===== src/rtl/seg7_pkg.sv =====
// seg7_pkg: segment types, active-low glyph constants and the code-to-glyph lookup
package seg7_pkg;
  localparam int SEG_W = 7;
  typedef logic [SEG_W-1:0] seg_t;
  localparam seg_t GLYPH_0 = 7'b0000001;
  localparam seg_t GLYPH_1 = 7'b1001111;
  localparam seg_t GLYPH_2 = 7'b0010010;
  localparam seg_t GLYPH_3 = 7'b0000110;
  localparam seg_t GLYPH_4 = 7'b1001100;
  localparam seg_t GLYPH_5 = 7'b0100100;
  localparam seg_t GLYPH_6 = 7'b0100000;
  localparam seg_t GLYPH_7 = 7'b0001111;
  localparam seg_t GLYPH_8 = 7'b0000000;
  localparam seg_t GLYPH_9 = 7'b0000100;
  localparam seg_t GLYPH_A = 7'b0001000;
  localparam seg_t GLYPH_B = 7'b1100000;
  localparam seg_t GLYPH_C = 7'b0110001;
  localparam seg_t GLYPH_D = 7'b1000010;
  localparam seg_t GLYPH_E = 7'b0110000;
  localparam seg_t GLYPH_F = 7'b0111000;
  localparam seg_t SEG_ALL_ON = 7'b0000000;
  localparam seg_t SEG_ALL_OFF = 7'b1111111;

  function automatic seg_t decode_hex(input logic [3:0] code, input logic hex_en);
    seg_t g;
    case (code)
      4'd0: g = GLYPH_0;
      4'd1: g = GLYPH_1;
      4'd2: g = GLYPH_2;
      4'd3: g = GLYPH_3;
      4'd4: g = GLYPH_4;
      4'd5: g = GLYPH_5;
      4'd6: g = GLYPH_6;
      4'd7: g = GLYPH_7;
      4'd8: g = GLYPH_8;
      4'd9: g = GLYPH_9;
      4'd10: g = GLYPH_A;
      4'd11: g = GLYPH_B;
      4'd12: g = GLYPH_C;
      4'd13: g = GLYPH_D;
      4'd14: g = GLYPH_E;
      default: g = GLYPH_F;
    endcase
    return (code > 4'd9 && !hex_en) ? SEG_ALL_OFF : g;
  endfunction
endpackage


===== src/rtl/seg7_glyph_rom.sv =====
// seg7_glyph_rom: combinational code-to-glyph lookup in active-low form
module seg7_glyph_rom
  import seg7_pkg::*;
#(
  parameter bit HEX_EN = 1'b0
) (
  input  logic [3:0] code,
  output seg_t       glyph
);
  assign glyph = decode_hex(code, HEX_EN);
endmodule


===== src/rtl/seg7_decoder.sv =====
// seg7_decoder: registered 7-segment decoder with lamp test, blanking, polarity and range flag
module seg7_decoder
  import seg7_pkg::*;
#(
  parameter bit ACTIVE_LOW = 1'b1,
  parameter bit HEX_EN     = 1'b0
) (
  input  logic       clk,
  input  logic       rst_n,
  input  logic [3:0] bcd,
  input  logic       blank,
  input  logic       lamp_test,
  output seg_t       seg,
  output logic       bcd_err
);
  seg_t glyph, nxt;
  seg7_glyph_rom #(.HEX_EN(HEX_EN)) u_rom (.code(bcd), .glyph(glyph));
  always_comb nxt = lamp_test ? SEG_ALL_ON : blank ? SEG_ALL_OFF : glyph;
  // Everything is computed active-low and inverted once at the flop input for common-cathode.
  always_ff @(posedge clk) begin
    if (!rst_n) begin
      seg     <= ACTIVE_LOW ? SEG_ALL_OFF : ~SEG_ALL_OFF;
      bcd_err <= 1'b0;
    end else begin
      seg     <= ACTIVE_LOW ? nxt : ~nxt;
      bcd_err <= bcd > 4'd9;
    end
  end
endmodule


===== config.mk =====
export PLATFORM = asap7
export DESIGN_NAME = seg7_decoder
export DESIGN_NICKNAME = d
export VERILOG_FILES = /design/src/rtl/seg7_pkg.sv /design/src/rtl/seg7_glyph_rom.sv /design/src/rtl/seg7_decoder.sv
export SDC_FILE = /design/constraint.sdc
export NUM_CORES = 1
export LEC_CHECK = 0
export BUFFER_PORTS_ARGS = -buffer_cell BUFx2_ASAP7_75t_R
export CAP_MARGIN = 30
export CORE_MARGIN = 1
export CORE_UTILIZATION = 30
export CORNER = BC
export DETAILED_ROUTE_END_ITERATION = 10
export SYNTH_ARGS = -nofsm -noshare
export SYNTH_HDL_FRONTEND = slang
export SYNTH_HIERARCHICAL = 1
export SYNTH_MINIMUM_KEEP_SIZE = 0
export SYNTH_SLANG_ARGS = --single-unit
export TNS_END_PERCENT = 30

===== constraint.sdc =====
# times in ps, capacitances in fF
create_clock -name clk -period 130 [get_ports clk]
set_input_delay 13 -clock clk [delete_from_list [all_inputs] [get_ports clk]]
set_output_delay 13 -clock clk [all_outputs]
set_load 5 [all_outputs]

# After elaboration in Yosys (flattened, before gate mapping)
# Memory sizes are Yosys's and may differ from the RTL's.
# Index checks and enable logic that the tools add are counted.
# Widths: inputs -> output; s select.
# classes
magnitude_cmp	1
mux	3
# op_table
op	n
$mux 7	3
$gt 4x4->1 const B	1
# totals
regBits	8
rom_bits	112
input_bits	8
output_inout_bits	8
word_cells	7
memories	1
# mem_list
name	words	word_bits	rd	rd_clocked_by_memory_dff	write_ports	line_no	source
(name not given)	16	7	1	0	0	seg7_pkg.sv:26	case (code)

# Logic depth before layout (Yosys ltp)
# Gate-level depths: netlist of run 1.
# depth
word_depth	4
mapped_depth	6
ltp_nobuf	5

# By module
# The synthesis of run 1 kept the hierarchy.
# by_module_without_submodules
mod	n_inst	cells_each	area_per_inst_um2	seq_area_each_um2
seg7_decoder	1	34	4.534	2.333
seg7_glyph_rom	1	25	2.260	0.000

# Worst setup path before layout of run 1
# No wires, ideal clock.
# synth_path
path_kind	input to register
start	input bcd[2]
end	register seg[6]
setup_ps	10.5
arrival_time_ps	93.1
required_ps	119.5
slack_ps	26.4
stages	6
path_buffers	1
path_cell_list	BUFx6f OR2x2 AND2x2 OR3x2 NOR2x1 OAI21x1
# synth_between
elab_chain_cells	4
elab_cells_between_ends	5
classes_between	order compare: 1; mux: 3; memory: 1
# synth_lines
item	line_no	source
start: declaration	seg7_decoder.sv:10	input logic [3:0] bcd,
$mem_v2 16x7 / $gt 4x4->1 (equally long branches)	-	
$mux 7 (*)	seg7_pkg.sv:44	return (code > 4'd9 && !hex_en) ? SEG_ALL_OFF : g;
named net glyph[6]	seg7_decoder.sv:16	seg_t glyph, nxt;
$mux 7 (*) (2 in a row)	seg7_decoder.sv:18	always_comb nxt = lamp_test ? SEG_ALL_ON : blank ? SEG_ALL_OFF : glyph;
end signal: assignment	seg7_decoder.sv:22	seg <= ACTIVE_LOW ? SEG_ALL_OFF : ~SEG_ALL_OFF;
end signal: assignment	seg7_decoder.sv:25	seg <= ACTIVE_LOW ? nxt : ~nxt;
end: declaration	seg7_decoder.sv:13	output seg_t seg,
# Mark *: on every way through the listed nets, which the timed path passes. The rest lies on a longest branch.
# A chain may end at the register's enable or synchronous reset.

# Worst setup path after layout of run 1
# layout_path
start	register seg[2]
end	output seg[2]
# No word-level cell between the ends.

==> results of run 1 <==
[report_power, final]
part | switching [mW] | leakage [nW] | total [mW] | internal, mW
clock network | 0.0286 | 0.130 | 0.0594 | 0.0308
registers | 0.00165 | 1.15 | 0.0999 | 0.0983
logic | 0.0389 | 3.33 | 0.0665 | 0.0276
[cells in the mapped netlist]
library cell	n	area [um2]
AO21x1	4	0.350
OAI21x1	7	0.816
INVx1	12	0.525
OAI22x1	1	0.146
OR2x2	1	0.0875
BUFx6f	2	0.292
NOR2x1	8	0.700
AO221x2	1	0.160
NAND2x1	3	0.262
AND3x1	3	0.262
OR3x2	2	0.204
BUFx2	1	0.0729
AND2x2	2	0.175
OA211x2	1	0.117
OA21x2	2	0.204
BUFx3	1	0.0875
DFFHQNx1	8	2.33
[final cells by class]
class | count | area share, %
Multi-Input combinational cell | 35 | 39.9
Sequential cell | 8 | 26.7
Timing Repair Buffer | 16 | 13.5
Tap cell | 34 | 11.4
Inverter | 12 | 6.01
Clock buffer | 3 | 2.50
[layer usage]
metal / share of wire [%] / global-route usage (%) / vias up
M1: - / - / 217
M2: 33 / 5.58 / 229
M3: 40 / 4.76 / 19
M4: 18 / 2.50 / 8
M5: 7.3 / 2.86 / 0
M6: 0 / 0 / 0
M7: 0 / 0 / -
[how the worst max path moves through the flow]
stage	from	end	slack, ps	cells past startpoint
final	seg[2]	seg[2]	29	2
after global routing	seg[2]	seg[2]	25	2
after CTS	seg[3]	seg[3]	29	2
after detailed placement	bcd[1]	seg[3]	10	6
after global placement	bcd[1]	seg[6]	11	6
after floorplan	bcd[2]	seg[6]	26	6
[per-stage QoR]
stage	setup WS, ps	power [mW]	utilization, %
global route	24.9	0.234	40.5
CTS	28.5	0.228	40.5
finish	29.5	0.226	40.5
floorplan	26.4	0.156	-
global placement	11.1	0.169	39.5
detailed placement	9.75	0.169	39.5
[kinds of logic (layout without fill, tap and decap cells)]
family	count (synthesis)	count (layout)	synth area share [%]
buf+inv	16	31	14.4
simple gates	19	19	24.9
compound gates	16	16	26.4
flops	8	8	34.3
[flip-flops by register name, summed over array words and instances (netlist names)]
register and count:
seg 7, bcd_err 1
[worst max-delay path: cells and delay by family, from the launching register on]
family | cells | cell delay (ps)
DFF | 1 | 35
buffers and inverters | 2 | 25
==> reports/summary.txt, run 1 <==
Status -> completed
WHS Path Cells -> 2
Antenna fix cells -> 0
Slowest-stage cell, CP -> DFFHQNx1
Core Area -> 21.6 um2
Setup violators final -> 0
Fin nets -> 84
H-tree levels -> 1
Chip width -> 6.76 um
Hold slack final -> 2.27 ps
WP data required -> 117 ps
Syn. warnings -> 33
TNS Setup -> 0 ps
Routed Antenna Nets -> 0
Fillers -> 132
CTS tree -> built
Synth unique cells -> 17
Final cell count without fillers -> 108
Die area -> 45.7 um2
Most frequent cells in the layout -> BUFx2, INVx1, NOR2x1, DFFHQNx1, OAI21x1
Synthesized cell area -> 6.79 um2
Register Area -> 2.33 um2
CP Class -> reg2out
DR iter-0 viols -> 0
Critical-path maximum fanout -> 1
CTS Root Cell -> BUFx2
Worst-Margin Slew -> 37.6 ps
Clock sink count -> 8
Ports -> 16
GPL Wtd Cong -> 0.458
HP Class -> in2reg
Maximum vdd ir drop -> 6.03 mV
M4 wire len -> 17 um
Critical Path Sink Type -> output pin
Worst Path Arrival -> 88 ps
Area of the multi-input gates -> 3.48 um2
Period utilization -> 77.3%
Average wire per standard cell -> 0.889 um
Worst-case clock buffer depth -> 2
Drt drc -> 0
Fin area -> 8.73 um2
Startpoint Class -> flip-flop
Slew margin rel. -> 88.2%
Pleak -> 4.61 nW
PwrDens -> 25,900 mW/mm2
WL final -> 96 um
Total GRT Usage -> 3.10%
Hold_buf cts -> 0
Via density -> 4.38
CTS buffer count -> 3
Achievable Freq -> 9950 MHz
Vias -> 473
Initial Util -> 31.5%
Crit path largest cell delay -> 35 ps
Proportion of layout cells with a drive suffix above 1 -> 37.8%
WHS Endpoint -> seg[2]
Max Transition Viols Final -> 0
Hold path startpoint -> rst_n
Post-CTS Setup Inserts -> 0
Yosys reg bits -> 8
Min Tclk post-route -> 101 ps
Routed length on M3 -> 38 um
Crit-path cells -> INVx1 > BUFx2
Vias in the first global route -> 460
DRT Pass-1 Iters -> 1
Num rows -> 17
Syn nets -> 67
Post-Syn Instances -> 59
Dpl cell area -> 8.51 um2
Largest net degree at the start of global routing -> 9
Chip height -> 6.76 um
CTS clk-pin slew, worst paths -> 11 ps
DP Cell Count -> 105
Final Hold Violating Endpoints -> 0
Leading cell type in the layout, fill and taps excluded -> BUFx2
Global-route wire length before repair -> 167 um
Wire length on M2 -> 32 um
HPWL after detailed placement -> 85.5 um
Maxcap violations -> 0
RSZ-0062 raised after global routing -> no
Area delta synth->final -> 28.5%
Remaining global-route overflow -> 0
Syn avg cell area -> 0.115 um2
Port bufs -> 15
# resized after CTS -> 0
Seq/Total Area, Yosys -> 34.3%
Note: power is estimated with default switching activity, not from simulation.
==> inputs of run 2 (changes only) <==
==> constraint.sdc (replaced) <==
# times in ps, capacitances in fF
create_clock -name clk -period 100 [get_ports clk]
set_input_delay 10 -clock clk [delete_from_list [all_inputs] [get_ports clk]]
set_output_delay 10 -clock clk [all_outputs]
set_load 5 [all_outputs]
==> run 2 against run 1 <==
  * Hold slack gained 5.4 ps
  * Power grew 34%
  * Setup slack lost 25 ps
  * Design area grew 7.7%
  * Die area is the same
  * Combinational power grew 46%
  * Flip-flop and latch count is the same
  * Global-route usage grew 0.051 points
  * Core utilization grew 3.1 points
  * Clock-buffer cell count is the same
  * Non-clock buffer count grew 6
  * Critical endpoint unchanged
==> reports/summary.txt, run 2 (same netlist as run 1, synthesis figures left out) <==
Remaining global-route overflow -> 0
Period utilization -> 95.6%
Largest Register -> seg
Maximum vdd ir drop -> 7.79 mV
Leading cell type in the layout, fill and taps excluded -> BUFx3
Fin nets -> 90
Die area -> 45.7 um2
GPL Wtd Cong -> 0.457
Area delta synth->final -> 38.4%
WL final -> 95 um
Num rows -> 17
Global-route wire length before repair -> 171 um
DRT Pass-1 Iters -> 3
Critical-path maximum fanout -> 1
Crit-path cells -> INVx1 > BUFx3
Ports -> 16
Proportion of layout cells with a drive suffix above 1 -> 43.8%
Worst-Margin Slew -> 37.2 ps
Via density -> 4.06
CTS buffer count -> 3
Drt drc -> 0
Min Tclk post-route -> 95.6 ps
Clock sink count -> 8
HP Class -> in2reg
Family with the most delay on the worst path -> flip-flops
Vias in the first global route -> 467
Average wire per standard cell -> 0.833 um
Max Transition Viols Final -> 0
CTS tree -> built
HPWL after detailed placement -> 89.8 um
Largest registers -> seg: 7 flops, bcd_err: 1 flops
Chip width -> 6.76 um
WP data required -> 90 ps
Achievable Freq -> 10,500 MHz
Core Area -> 21.6 um2
Total GRT Usage -> 3.15%
Critical Path Sink Type -> output pin
Routed Antenna Nets -> 0
Maxcap violations -> 0
Antenna fix cells -> 0
RSZ-0062 raised after global routing -> yes
Chip height -> 6.76 um
CP Class -> reg2out
Port bufs -> 15
PwrDens -> 32,300 mW/mm2
CTS Root Cell -> BUFx2
Crit path largest cell delay -> 35 ps
Status -> completed
Startpoint Class -> flip-flop
Setup violators final -> 0
Initial Util -> 31.5%
Largest net degree at the start of global routing -> 9
Final cell count without fillers -> 114
Dpl cell area -> 8.92 um2
DP Cell Count -> 109
DR iter-0 viols -> 10
Worst Path Arrival -> 86 ps
Most frequent cells in the layout -> BUFx3, INVx1, BUFx2
CTS clk-pin slew, worst paths -> 10 ps
Slowest-stage cell, CP -> DFFHQNx1
Final Hold Violating Endpoints -> 0
Worst-case clock buffer depth -> 2
Slew margin rel. -> 88.4%
Vias -> 463
H-tree levels -> 1
Pleak -> 5.23 nW
Fin area -> 9.40 um2
Buf+Inv Stages, Crit Path -> 2
Largest register FFs -> 7
[run 2: cell types whose count changed in the layout (fill, tap and decap cells not counted), sizes merged]
| cell | change |
|---|---|
| BUF | +6 |
[run 2: power by group]
| group | internal [mW] | switching [mW] |
|---|---|---|
| sequential | 0.128 | 0.00221 |
| clock | 0.0400 | 0.0365 |
| combinational | 0.0444 | 0.0525 |
[run 2: path summary, 6_finish.rpt]
kind	startpoint	end	slack (ps)	depth (start not counted)
worst min-delay path	blank	seg[0]	8	3
worst max-delay path	seg[2]	seg[2]	4	2
[run 2: routing by layer]
layer  routed length, um  vias to the layer above  GRT usage, %
M6                     0                        0             0
M2                    30                      205          4.91
M7                     0                        -             0
M4                    14                        9          2.69
M3                    44                       21          5.71
M5                     6                        0          2.46
M1                     -                      228             -
[run 2: layout make-up]
cell class                      instances  area (um2)
Timing Repair Buffer                   22        1.79
Multi-Input combinational cell         35        3.54
Clock buffer                            3       0.219
Fill cell                             134        12.2
Inverter                               12       0.525
Tap cell                               34       0.991
Sequential cell                         8        2.33
[run 2: stage by stage]
step                      hold slack (ps)  utilization [%]  TNS (ps)  setup slack, ps  total power [mW]
after CTS                            7.69             43.1         0             1.14             0.303
after global routing                 7.13             43.6    -0.718           -0.718             0.315
after global placement               28.6             41.4     -51.3            -11.3             0.225
after floorplan                      18.3                -         0             1.19             0.205
final                                7.71             43.6         0             4.39             0.303
after detailed placement             28.8             41.4     -56.3            -12.5             0.226
[run 2: timing repair]
| action | in CTS | in global routing |
|---|---|---|
| endpoints found under the hold margin | 7 | 0 |
| hold buffers | 2 | 0 |
| gates resized for setup | 0 | 8 |
| setup buffers | 0 | 0 |
| endpoints found under the setup margin | 0 | 8 |
==> inputs of run 3 (changes only) <==
--- a/config.mk
+++ b/config.mk
@@ -7,10 +7,12 @@
 export LEC_CHECK = 0
 export BUFFER_PORTS_ARGS = -buffer_cell BUFx2_ASAP7_75t_R
 export CAP_MARGIN = 30
-export CORE_MARGIN = 1
-export CORE_UTILIZATION = 30
+export CORE_AREA = 1 1 5.1 5.3
 export CORNER = BC
 export DETAILED_ROUTE_END_ITERATION = 10
+export DIE_AREA = 0 0 6.1 6.3
+export PLACE_DENSITY = 0.68
+export SLEW_MARGIN = 20
 export SYNTH_ARGS = -nofsm -noshare
 export SYNTH_HDL_FRONTEND = slang
 export SYNTH_HIERARCHICAL = 1
==> run 3 against run 2 <==
  * Routed wire length shrank 4.2%
  * First-iteration DRC count fell by 80%
  * Non-clock buffer count down 1
  * Setup slack got worse by 1.8 ps
  * Fmax decreased by 1.8%
  * Global-route usage increased by 0.39 points
  * Clock-buffer cell count stayed put
  * Via count grew 4.1%
  * Combinational power down 2%
  * Largest power group unchanged
  * Highest routed layer unchanged
==> reports/summary.txt, run 3 (same netlist as run 1, synthesis figures left out) <==
TNS Setup -> 0 ps
Routed Antenna Nets -> 0
Slowest-stage cell, CP -> DFFHQNx1
Worst-Margin Slew -> 37.5 ps
Chip width -> 6.10 um
Via density -> 4.42
CTS Root Cell -> BUFx2
WHS Path Cells -> 2
Startpoint Class -> flip-flop
Proportion of layout cells with a drive suffix above 1 -> 43.0%
Min Tclk post-route -> 97.4 ps
H-tree levels -> 1
Initial Util -> 41.4%
Fin nets -> 89
Dpl ws -> -12.3 ps
Chip height -> 6.30 um
Clock sink count -> 8
RSZ-0062 raised after global routing -> no
GPL Wtd Cong -> 0.458
Total GRT Usage -> 3.54%
Post-CTS Setup Inserts -> 0
Largest register FFs -> 7
HPWL after detailed placement -> 85 um
Crit path largest cell delay -> 36 ps
Critical-path maximum fanout -> 1
Port bufs -> 15
CTS clk-pin slew, worst paths -> 11 ps
Drt drc -> 0
Buf+Inv Stages, Crit Path -> 2
Average wire per standard cell -> 0.835 um
Pleak -> 5.10 nW
Setup ws final -> 2.60 ps
PwrDens -> 33,000 mW/mm2
Core Area -> 16.4 um2
Num rows -> 15
CP Class -> reg2out
Largest registers -> seg: 7 flops, bcd_err: 1 flops
Achievable Freq -> 10,300 MHz
Critical Path Sink Type -> output pin
Power Total -> 0.302 mW
Max Transition Viols Final -> 0
DR iter-0 viols -> 2
HP Class -> in2reg
Remaining global-route overflow -> 0
CTS tree -> built
Setup violators final -> 0
DRT Pass-1 Iters -> 2
WL final -> 91 um
Most frequent cells in the layout -> BUFx2, INVx1, BUFx3
Vias -> 482
WHS Endpoint -> seg[5]
Status -> completed
Largest net degree at the start of global routing -> 9
Period utilization -> 97.4%
Antenna fix cells -> 0
Hold path startpoint -> lamp_test
Area delta synth->final -> 35.0%
Worst Path Arrival -> 87 ps
Leading cell type in the layout, fill and taps excluded -> BUFx2
Family with the most delay on the worst path -> flip-flops
Vias in the first global route -> 484
Slew margin rel. -> 88.3%
Largest Register -> seg
CTS buffer count -> 3
Die area -> 38.4 um2
Crit-path cells -> INVx1 > BUFx2
Ports -> 16
WP data required -> 90 ps
Maximum vdd ir drop -> 8.67 mV
Final Hold Violating Endpoints -> 0
Global-route wire length before repair -> 178 um
Maxcap violations -> 0
Worst-case clock buffer depth -> 2
run 3: cell count changes in the layout (fill, tap and decap cells not counted):
| cell | change |
|---|---|
| BUFx3 | -3 |
| BUFx2 | +2 |
run 3: layout make-up:
class	count	area (um2)
fill	99	7.23
inverter	12	0.525
sequential	8	2.33
tap	30	0.875
multi-input combinational	35	3.54
clock buffer	3	0.219
timing repair buffer	21	1.68
run 3: stage by stage:
| step | util, % | area, um2 | instances | hold slack [ps] |
|---|---|---|---|---|
| 6_report | 55.9 | 9.17 | 109 | 0.281 |
| 5_1_grt | 55.9 | 9.17 | 109 | 0.0825 |
| 4_1_cts | 55.5 | 9.10 | 109 | 0.376 |
| 3_5_place_dp | 53.7 | 8.81 | 105 | 29.0 |
| 3_3_place_gp | 53.7 | 8.81 | 105 | 28.6 |
| 2_1_floorplan | - | 6.97 | 59 | 18.3 |
run 3: worst max path at each step:
stage	startpoint	to	slack (ps)	cells after the start
after global routing	seg[5]	seg[5]	0.01	2
after detailed placement	bcd[1]	seg[6]	-12	6
after floorplan	bcd[2]	seg[6]	1	6
after global placement	bcd[1]	seg[6]	-11	6
final	seg[0]	seg[0]	3	2
after CTS	seg[4]	seg[4]	2	2
run 3: repair_timing:
| action | 4_1_cts | 5_1_grt |
|---|---|---|
| resized for setup | 0 | 5 |
| endpoints found under the setup margin | 0 | 5 |
| hold endpoints to repair | 3 | 0 |
| hold buffers | 1 | 0 |
run 3: power breakdown:
group	switching, mW	leakage (nW)	internal [mW]
Combinational	0.0522	3.82	0.0426
Sequential	0.00224	1.15	0.128
Clock	0.0374	0.130	0.0401
Total	0.0919	5.10	0.210
run 3: layer usage:
metal | wire length, um | GRT usage [%]
M7 | 0 | 0
M3 | 47 | 7.08
M6 | 0 | 0
M5 | 5 | 2.72
M4 | 10 | 1.61
M2 | 28 | 5.95
